## src/rtl/shift_pkg.sv

```systemverilog
// Shared encodings for the sequential shifter: shift modes and controller states.
package shift_pkg;

  typedef enum logic [1:0] {
    MODE_LSR = 2'b00,
    MODE_ASR = 2'b01,
    MODE_LSL = 2'b10,
    MODE_ROR = 2'b11
  } shift_mode_e;

  typedef enum logic [1:0] {
    IDLE  = 2'b00,
    SHIFT = 2'b01,
    DONE  = 2'b10
  } state_e;

endpackage

```

## src/rtl/shift_step.sv

```systemverilog
// Combinational single-bit shift/rotate step used once per SHIFT cycle.
module shift_step
  import shift_pkg::*;
#(
  parameter int WIDTH = 4
) (
  input  logic [WIDTH-1:0] data_i,
  input  logic [1:0]       mode,
  output logic [WIDTH-1:0] data_o
);

  always_comb begin
    data_o = data_i;
    case (shift_mode_e'(mode))
      MODE_LSR: data_o = {1'b0, data_i[WIDTH-1:1]};
      MODE_ASR: data_o = {data_i[WIDTH-1], data_i[WIDTH-1:1]};
      MODE_LSL: data_o = {data_i[WIDTH-2:0], 1'b0};
      MODE_ROR: data_o = {data_i[0], data_i[WIDTH-1:1]};
      default:  data_o = data_i;
    endcase
  end

endmodule

```

## src/rtl/seq_shifter.sv

```systemverilog
// Multi-cycle shifter: latches an operand, applies one 1-bit step per cycle
// for the requested amount, then pulses done for a single cycle.
module seq_shifter
  import shift_pkg::*;
#(
  parameter int WIDTH = 4,
  parameter int SHW   = $clog2(WIDTH)
) (
  input  logic             clk,
  input  logic             rst,
  input  logic             start,
  input  logic [1:0]       mode,
  input  logic [SHW-1:0]   amt,
  input  logic [WIDTH-1:0] din,
  output logic             busy,
  output logic             done,
  output logic [WIDTH-1:0] dout
);

  localparam int unsigned MAX_AMT = WIDTH - 1;

  state_e           state_q, state_d;
  shift_mode_e      mode_q,  mode_d;
  logic [SHW-1:0]   count_q, count_d;
  logic [WIDTH-1:0] dout_q,  dout_d;
  logic [SHW-1:0]   amt_lim;
  logic [WIDTH-1:0] step_data;

  shift_step #(.WIDTH(WIDTH)) u_step (
    .data_i (dout_q),
    .mode   (mode_q),
    .data_o (step_data)
  );

  always_comb begin
    // NOTE: every output of this block gets a default first, so no path can infer a latch.
    state_d = state_q;
    mode_d  = mode_q;
    count_d = count_q;
    dout_d  = dout_q;
    // Out-of-range amounts only exist when WIDTH is not a power of two.
    amt_lim = (32'(amt) > MAX_AMT) ? SHW'(MAX_AMT) : amt;

    case (state_q)
      IDLE: begin
        if (start) begin
          dout_d  = din;
          mode_d  = shift_mode_e'(mode);
          count_d = amt_lim;
          state_d = (amt_lim != '0) ? SHIFT : DONE;
        end
      end
      SHIFT: begin
        dout_d  = step_data;
        count_d = count_q - SHW'(1);
        if (count_q == SHW'(1)) state_d = DONE;
      end
      DONE:    state_d = IDLE;
      default: state_d = IDLE;
    endcase
  end

  always_ff @(posedge clk) begin
    // NOTE: non-blocking assignments so every register samples pre-edge values.
    if (rst) begin
      state_q <= IDLE;
      mode_q  <= MODE_LSR;
      count_q <= '0;
      dout_q  <= '0;
    end else begin
      state_q <= state_d;
      mode_q  <= mode_d;
      count_q <= count_d;
      dout_q  <= dout_d;
    end
  end

  assign busy = (state_q != IDLE);
  assign done = (state_q == DONE);
  assign dout = dout_q;

endmodule

```

## config.mk

```make
export PLATFORM = ihp-sg13g2
export DESIGN_NAME = seq_shifter
export DESIGN_NICKNAME = d
export VERILOG_FILES = /design/src/rtl/shift_pkg.sv /design/src/rtl/shift_step.sv /design/src/rtl/seq_shifter.sv
export SDC_FILE = /design/constraint.sdc
export NUM_CORES = 1
export LEC_CHECK = 0
export BUFFER_PORTS_ARGS = -buffer_cell sg13g2_buf_4
export CAP_MARGIN = 20
export CORE_AREA = 22 22 85 88
export CTS_BUF_LIST = sg13g2_buf_8
export CTS_CLUSTER_DIAMETER = 50
export DETAILED_ROUTE_END_ITERATION = 8
export DIE_AREA = 0 0 107 110
export PLACE_DENSITY = 0.49
export SYNTH_ARGS = -nofsm -noshare
export SYNTH_HDL_FRONTEND = slang
export SYNTH_SLANG_ARGS = --single-unit
```

## constraint.sdc

```tcl
create_clock -name clk -period 1.2 [get_ports clk]
set_clock_uncertainty 0.15 [all_clocks]
set_input_delay 0.06 -clock clk [delete_from_list [all_inputs] [get_ports clk]]
set_output_delay 0.06 -clock clk [all_outputs]
set_load 0.02 [all_outputs]
```

==> results of run 1 <==
[per-layer routing]
metal | part of all wire [%] | up-vias | track usage (%)
Metal1 | - | 290 | -
Metal2 | 52 | 227 | 6.740
Metal3 | 47 | 4 | 4.554
Metal4 | 1.0 | 0 | 0
Metal5 | 0 | - | 0
[cell families (layout without fill, tap and decap cells)]
group / Yosys count / after routing
compound gates: 16 / 16
mux: 4 / 4
flops: 10 / 10
other cells: 1 / 10
simple gates: 28 / 28
buf+inv: 6 / 28
[synth_stat cells, drive strengths merged]
master,n,area share (%)
mux2,4,6.9
a21o,1,1.2
nor2,4,3.1
nand3b,1,1.2
nand2,4,2.8
a221oi,3,4.1
and3,2,2.4
inv,5,2.6
nor2b,3,2.9
and4,1,1.4
buf,1,0.69
a21oi,10,9.2
or2,1,1.0
nand3,2,1.7
o21ai,2,1.7
nor3,5,4.3
nand2b,4,4.0
or3,1,1.4
dfrbpq,10,47
tiehi,1,0.69
[power groups by stage]
| stage | logic [mW] | clock network, mW | registers (mW) |
|---|---|---|---|
| global route | 0.186 | 0.293 | 0.522 |
| floorplan | 0.0926 | 0 | 0.525 |
| detailed placement | 0.165 | 0 | 0.522 |
| CTS | 0.170 | 0.278 | 0.518 |
| finish | 0.168 | 0.270 | 0.518 |
| global placement | 0.166 | 0 | 0.522 |
[critical path: cells and delay by family (launching register included)]
kind | cells | cell delay, ps
DFF | 1 | 240
and+or+nand+nor | 3 | 330
muxes | 1 | 170
[flip-flops by register name, indices dropped and copies added (netlist names)]
register and flops:
dout 4, mode_q 2, count_q 2, state_q 2
[worst min path at each step]
stage                                   endpoint  slack [ps]  cells after the start
after floorplan           mode_q[0]$_SDFFE_PP0P_          20                      2
after global routing        dout[1]$_SDFFE_PP0P_          50                      3
after global placement    mode_q[1]$_SDFFE_PP0P_          70                      2
final                       dout[0]$_SDFFE_PP0P_          30                      3
after detailed placement  mode_q[1]$_SDFFE_PP0P_          70                      2
after CTS                   dout[0]$_SDFFE_PP0P_          10                      3
[final cells by class]
class,instances,area (sq um)
Clock buffer,3,70.76
Tie cell,10,72.58
Sequential cell,10,489.9
Multi-Input combinational cell,48,518.9
Inverter,5,27.22
Fill cell,273,2582
Timing Repair Buffer,20,279.4
[per-stage QoR]
| stage | setup WS, ps | hold WS (ps) |
|---|---|---|
| floorplan | 211.3 | 15.76 |
| CTS | 202.0 | 14.80 |
| global route | 116.8 | 50.85 |
| global placement | 220.0 | 66.04 |
| detailed placement | 210.6 | 65.89 |
| finish | 199.2 | 29.24 |
[repair_timing]
item	4_1_cts	5_1_grt
endpoints found under the hold margin	6	0
resized for setup	0	0
setup buffers	0	0
hold buffers	2	0
==> impl_metrics.toml, run 1 <==
[power]
p_switching_uw = 183.6
clkPwrFrac_pct = 28.2
ir_worst_vdd_mv = 4.056
p_leak_nw = 166.8
seq_power_share_pct = 54.2
p_int_uw = 771.6
totalPowerFinal_uw = 955.4
power_per_cell_area_nw_per_um2 = 654.9
combinationalPowerShare_pct = 17.6
sw_frac_of_total_pct = 19.22

[routing]
remaining_drc_errors = 0
vias = 521
wirelength_um = 2066
dr_wl_metal3_um = 971
firstDrtPassIters = 4
wl_per_cell_um = 21.52
via_per_inst = 5.427
drt_iter0_markers = 33
wl_metal2_um = 1073
ant_nets = 0
wl_metal4_um = 21

[synth]
yosys.area_share.simple_pct = 26.25
synth_compound_area_share_pct = 16.23
synth.area.mux_share_pct = 6.908
syn_avg_cell_area_sq_um = 16.16
synth-seq-cells = 10
yosys.area_share.xor_xnor_pct = 0
synth_comb_area_leader = "simple AND/OR/NAND/NOR gates"
synth_cell_types = 24
yosysWarnings = 1
syn_area_sq_um = 1051
ys_seq_area_share_pct = 46.63
syn_inst = 65

[floorplanning]
start_util_pct = 26.00
die_w_um = 107
ios = 17
core_area_sq_um = 4041
rows = 17
die_area_sq_um = 11770
tap_cells = 0
die_height_um = 110

[cts]
clk_latency_ps = 120
numCtsBuffers = 3
cts_tree = "done"
root_buffer = "buf_8"
htree_levels = 1
cts.sinks = 10
clk_pin_slew_worst_paths_ps = 30
clock_path_buffers = 2

[setup_path]
rr_worst_depth = 4
path_cells = "or2_2 -> nor2_2 -> mux2_1 -> nor2b_1"
rr_startpoint = "state_q[1]$_SDFFE_PP0P_"
crit_start = "state_q[1]$_SDFFE_PP0P_"
endpoint = "mode_q[1]$_SDFFE_PP0P_"
r2r_setup_slack_ps = 200
slowest_stage = "dfrbpq_1"
worst_setup_path_start_kind = "flop"
crit_fanout = 8
cp_data_arrival_time_ps = 860
end_kind = "flop"
cpPeakStageDelay_ps = 240
crit_required_ps = 1060
criticalPathCategory = "reg -> reg"
timing.rr.end = "mode_q[1]$_SDFFE_PP0P_"

[sta]
grt_setup_unrepaired = "false"
maxSlewViolCount = 0
final.period_utilization_pct = 83.40
drv_fanout = 0
slew_headroom_pct = 93.90
fmax_mhz = 999.2
hold_viol_final = 0
tightestPinTransition_ps = 152.9
setup_viol = 0
period_minus_slack_ps = 1001
finalSetupTns_ps = 0

[hold_path]
hp-class = "in -> reg"
hold_start = "din[0]"

[grt]
grt_max_degree = 9
grt_usage_pct = 2.768
grt_antenna_before_repair = 0
grt_overflow = 0
grt_pass1_vias = 571
grt_pass1_wl_um = 3470

[cells_and_area]
nets = 109
finalNonFillerCells = 96
area_delta_synth_final_pct = 38.86
final_cell_mix = "16 x buf_4, 10 x dfrbpq_1, 10 x tiehi"
layout-drive-gt1-share_pct = 26.04
num_antenna_cells = 0
final_area_sq_um = 1459
final_common_cell = "buf_4"
post-route-util_pct = 36.10

[place]
numPortBuffers = 16
place_area_sq_um = 1355
gp_congestion = 0.4769
place_inst = 91
hpwl_um = 1711

[outcome]
status = "completed"

[flow_run]
cap_viol_max_count = 0
No activity file was read; power rests on OpenSTA's default activity.
==> run 2: changes to the inputs <==
- ABC_AREA: not set -> 1
- PLACE_DENSITY: 0.49 -> 0.52
- clock period: 1.2 -> 0.9 ns (I/O delays scaled with it)
==> run 2 against run 1 <==
Power is 40% higher. Count of clock-buffer cells in the layout stayed put. Cell count is 34% higher. Fmax is 14% higher. Synthesized cell count is 26% higher. Hold slack worse by 19 ps. Via count is 20% higher. Register-to-register slack worse by 180 ps. Cell area is 14% higher. Critical path depth is 1 higher. Critical endpoint is now state_q[0]$_SDFFE_PP0P_. Largest cell class unchanged. Largest power group unchanged.
==> impl_metrics.toml, run 2 <==
[cells_and_area]
num_antenna_cells = 0
layout-drive-gt1-share_pct = 28.68
final_cell_mix = "17 x buf_4, 16 x nand2_1, 14 x buf_1"
final_common_cell = "buf_4"
final_area_sq_um = 1664
largest_reg_flops = 4
nets = 142
area_delta_synth_final_pct = 53.34

[synth]
synth-seq-cells = 10
syn_avg_cell_area_sq_um = 13.23
syn_area_sq_um = 1085
syn_inst = 82
ys_seq_area_share_pct = 45.15
synth_cell_types = 14
synth_largest_area_cell = "dfrbpq_1"
synth_most_common_cell = "nand2_1"
netlist_top_cells_count = "18 x nand2_1, 13 x o21ai_1, 10 x dfrbpq_1, 8 x a21oi_1"
synth.top_cell.area_share_pct = 45.15
synth_area_leaders = "dfrbpq_1 45%, nand2_1 12%, o21ai_1 11%"
yosysWarnings = 1
ys.flop_type = "dfrbpq_1"

[sta]
period_minus_slack_ps = 881.6
whs_ps = 10.53
slew_headroom_pct = 94.29
fmax_mhz = 1134
drv_fanout = 0
maxSlewViolCount = 0
setup_viol = 0
hold_viol_final = 0
worst_slack_ps = 18.41
grt_setup_unrepaired = "true"
tightestPinTransition_ps = 143.2
final.period_utilization_pct = 97.95

[hold_path]
hold_start = "amt[1]"
whs_path_depth = 3
hp-class = "in -> reg"
min_to = "state_q[1]$_SDFFE_PP0P_"

[flow_run]
cap_viol_max_count = 0

[cts]
numCtsBuffers = 3
clk_pin_slew_worst_paths_ps = 30
htree_levels = 1
root_buffer = "buf_8"
clock_path_buffers = 2
cts.sinks = 10
clk_latency_ps = 120
cts_tree = "done"

[grt]
grt_pass1_wl_um = 3787
grt_antenna_before_repair = 0
grt_usage_pct = 3.037
grt_pass1_vias = 643
grt_max_degree = 8
grt_overflow = 0

[routing]
wl_per_cell_um = 17.98
vias = 625
ant_nets = 0
firstDrtPassIters = 4
via_per_inst = 4.845
remaining_drc_errors = 0
drt_iter0_markers = 39
wirelength_um = 2320

[floorplanning]
tap_cells = 0
rows = 17
die_height_um = 110
start_util_pct = 26.85
ios = 17
die_area_sq_um = 11770
die_w_um = 107
core_area_sq_um = 4041

[power]
power_per_cell_area_nw_per_um2 = 802.7
p_leak_nw = 155.4
ir_worst_vdd_mv = 5.577

[place]
pre_cts_ws_ps = -82.20
hpwl_um = 1885
numPortBuffers = 16
place_area_sq_um = 1455
gp_congestion = 0.4659

[setup_path]
crit_fanout = 4
crit_required_ps = 750
end_kind = "flop"
rr_worst_depth = 5
cp_data_arrival_time_ps = 730
timing.rr.end = "state_q[0]$_SDFFE_PP0P_"
r2r_setup_slack_ps = 20
criticalPathCategory = "reg -> reg"
rr_startpoint = "state_q[0]$_SDFFE_PP0P_"
worst_setup_path_start_kind = "flop"

[outcome]
status = "completed"
run 2: critical path, cell delays in order, from the launching register on:
cell and delay, ps:
dfrbpq_2 220, inv_4 30, nor2_2 90, o21ai_1 80, buf_1 100, a21oi_2 80
run 2: final cells by class:
class | instances | area (sq um)
flip-flops and latches | 10 | 493.5
multi-input cells | 62 | 560.7
tie cells | 10 | 72.58
fillers | 276 | 2377
inverters | 9 | 59.88
clock buffers | 3 | 70.76
repair buffers | 35 | 406.4
run 2: where the power goes:
part / internal (mW) / total, mW / switching, mW
Sequential: 0.665 / 0.691 / 0.0259
Clock: 0.245 / 0.361 / 0.116
Combinational: 0.141 / 0.283 / 0.142
Total: 1.05 / 1.34 / 0.284
run 2: repair_timing:
item,in CTS,in global routing
hold buffers,3,0
cloned,0,0
setup buffers,4,3
setup endpoints to repair,7,10
gates resized for setup,2,8
pin swaps,3,6
hold endpoints to repair,5,0
run 2: cells by family (layout without fill, tap and decap cells):
group | Yosys count | in the layout | share of synthesized area, %
buffers and inverters | 9 | 47 | 5.518
and+or+nand+nor | 41 | 41 | 31.10
AOI/OAI and AO/OA | 21 | 21 | 17.56
DFF | 10 | 10 | 45.15
other | 1 | 10 | 0.6689
run 2: worst max path at each step:
stage | from | endpoint | slack [ps]
after global placement | state_q[0]$_SDFFE_PP0P_ | count_q[1]$_SDFFE_PP0P_ | -70
after detailed placement | state_q[0]$_SDFFE_PP0P_ | count_q[1]$_SDFFE_PP0P_ | -80
final | state_q[0]$_SDFFE_PP0P_ | state_q[0]$_SDFFE_PP0P_ | 20
after floorplan | state_q[0]$_SDFFE_PP0P_ | dout[3]$_SDFFE_PP0P_ | 40
after global routing | state_q[0]$_SDFFE_PP0P_ | state_q[0]$_SDFFE_PP0P_ | -50
after CTS | state_q[0]$_SDFFE_PP0P_ | count_q[1]$_SDFFE_PP0P_ | -20
run 2: metrics by stage:
stage	TNS, ps	power (mW)	util [%]	instances
after floorplan	0	0.8262	-	91
after global placement	-144.6	0.9432	36.01	117
after detailed placement	-200.6	0.9422	36.01	117
after CTS	-17.96	1.335	39.87	127
after global routing	-228.4	1.406	41.18	129
final	0	1.336	41.18	129
run 2: routing by layer:
metal	GRT usage, %	share of wire, %	routed length, um	up-vias
Metal1	-	-	-	363
Metal2	7.680	56	1297	258
Metal3	4.777	44	1013	4
Metal4	0	0.39	9	0
Metal5	0	0	0	-
==> run 3: changes to the inputs <==
- SETUP_SLACK_MARGIN: not set -> 0.15
==> run 3 against run 2 <==
Cell count fell by 2.3%. Hold slack worse by 35 ps. Critical endpoint is now count_q[1]$_SDFFE_PP0P_. Count of clock-buffer cells in the layout is the same. Clock power hardly changed. Sequential cell count did not move. Non-clock buffer count fell by 4. Die area is the same. The run now ends with negative hold slack unresolved. Critical path depth grew 1. First-iteration DRC count shrank 23%.
==> impl_metrics.toml, run 3 (synthesis gave the netlist of run 2 again) <==
[outcome]
status = "finished with violations"
violations = "negative hold slack"

[sta]
setup_viol = 0
grt_setup_unrepaired = "true"
final.period_utilization_pct = 98.01
fmax_mhz = 1134
drv_fanout = 0
hold_viol_final = 2
tightestPinTransition_ps = 158.1
whs_ps = -24.02
maxSlewViolCount = 0
period_minus_slack_ps = 882.1
slew_headroom_pct = 93.69

[setup_path]
slowest_stage = "dfrbpq_2"
worst-path-buf-inv = 1
crit_fanout = 6
cpMostUsedCell = "nor2b_1"
end_kind = "flop"
cp_data_arrival_time_ps = 740
crit_required_ps = 750
worst_setup_path_start_kind = "flop"
critical_path.top_delay_family = "simple AND/OR/NAND/NOR gates"
cpPeakStageDelay_ps = 220
criticalPathCategory = "reg -> reg"
path_cells = "inv_4 -> nor2_2 -> o21ai_1 -> nor2b_1 -> nor2b_1 -> nor2_1"

[floorplanning]
die_w_um = 107
die_area_sq_um = 11770
start_util_pct = 26.85
ios = 17
die_height_um = 110
core_area_sq_um = 4041
rows = 17
tap_cells = 0

[cts]
cts_tree = "done"
clk_latency_ps = 120
root_buffer = "buf_8"
htree_levels = 1
numCtsBuffers = 3
ctsHoldBuffers = 1
cts.sinks = 10
clock_path_buffers = 2
clk_pin_slew_worst_paths_ps = 30

[cells_and_area]
final_common_cell = "nand2_1"
layout-drive-gt1-share_pct = 28.57
num_antenna_cells = 0
area_delta_synth_final_pct = 51.00
nets = 138
final_cell_mix = "15 x nand2_1, 14 x buf_4, 13 x o21ai_1"
largest_reg_flops = 4
final_area_sq_um = 1638

[routing]
remaining_drc_errors = 0
drt_iter0_markers = 30
firstDrtPassIters = 3
wl_per_cell_um = 18.86
vias = 620
wirelength_um = 2376
via_per_inst = 4.921
ant_nets = 0

[place]
place_area_sq_um = 1408
numPortBuffers = 16
gp_congestion = 0.4746
hpwl_um = 1785

[flow_run]
cap_viol_max_count = 0

[grt]
grt_pass1_vias = 606
grt_overflow = 0
grt_pass1_wl_um = 3823
grt_max_degree = 8
grt_antenna_before_repair = 0
grt_usage_pct = 3.136

[power]
p_leak_nw = 156.9
power_per_cell_area_nw_per_um2 = 818.6
ir_worst_vdd_mv = 11.22
totalPowerFinal_mw = 1.341

[hold_path]
hp-class = "in -> reg"
[run 3: final timing paths]
check                          start  depth (start not counted)                       to  slack, ps
max          state_q[0]$_SDFFE_PP0P_                          6  count_q[1]$_SDFFE_PP0P_         20
min                          mode[1]                          3   mode_q[1]$_SDFFE_PP0P_        -20
max reg2reg  state_q[0]$_SDFFE_PP0P_                          6  count_q[1]$_SDFFE_PP0P_         20
min reg2reg   mode_q[0]$_SDFFE_PP0P_                          2   mode_q[0]$_SDFFE_PP0P_        170
[run 3: repair_timing]
| item | in CTS | in global routing |
|---|---|---|
| pin swaps | 7 | 5 |
| setup buffers | 9 | 3 |
| gates resized for setup | 5 | 4 |
| setup endpoints to repair | 12 | 12 |
| gates cloned | 0 | 0 |
| endpoints found under the hold margin | 5 | 2 |
[run 3: where the power goes]
group          internal (mW)  total [mW]  switching, mW
registers              0.666       0.693         0.0270
logic                  0.146       0.286          0.140
clock network          0.249       0.363          0.114
total                   1.06        1.34          0.281
[run 3: area by class of cell]
type                    instances  area (sq um)
clock inverters                 1         5.443
repair buffers                 31         388.3
inverters                       9         61.69
flip-flops and latches         10         493.5
multi-input cells              62         546.1
fillers                       280          2402
clock buffers                   3         70.76
tie cells                      10         72.58
[run 3: stage by stage]
stage               utilization, %  hold WS, ps  cells  TNS [ps]  setup WS [ps]
floorplan                        -       -52.32     91         0          73.41
global placement             34.85        38.18    109    -9.510         -9.510
detailed placement           34.85        39.88    109    -22.12         -22.12
CTS                          39.65       -29.51    123         0          7.428
global route                 40.55       -18.65    126    -341.9         -86.95
finish                       40.55       -24.02    126         0          17.89
[run 3: worst register-to-register path, stage delays in order (launching register included)]
cell and delay [ps]:
dfrbpq_2 220, inv_4 40, nor2_2 110, o21ai_1 80
nor2b_1 70, nor2b_1 40, nor2_1 50
[run 3: routing by layer]
layer / GRT usage, % / routed length [um]
Metal3: 4.809 / 977
Metal2: 8.088 / 1384
Metal5: 0 / 0
Metal4: 0 / 14
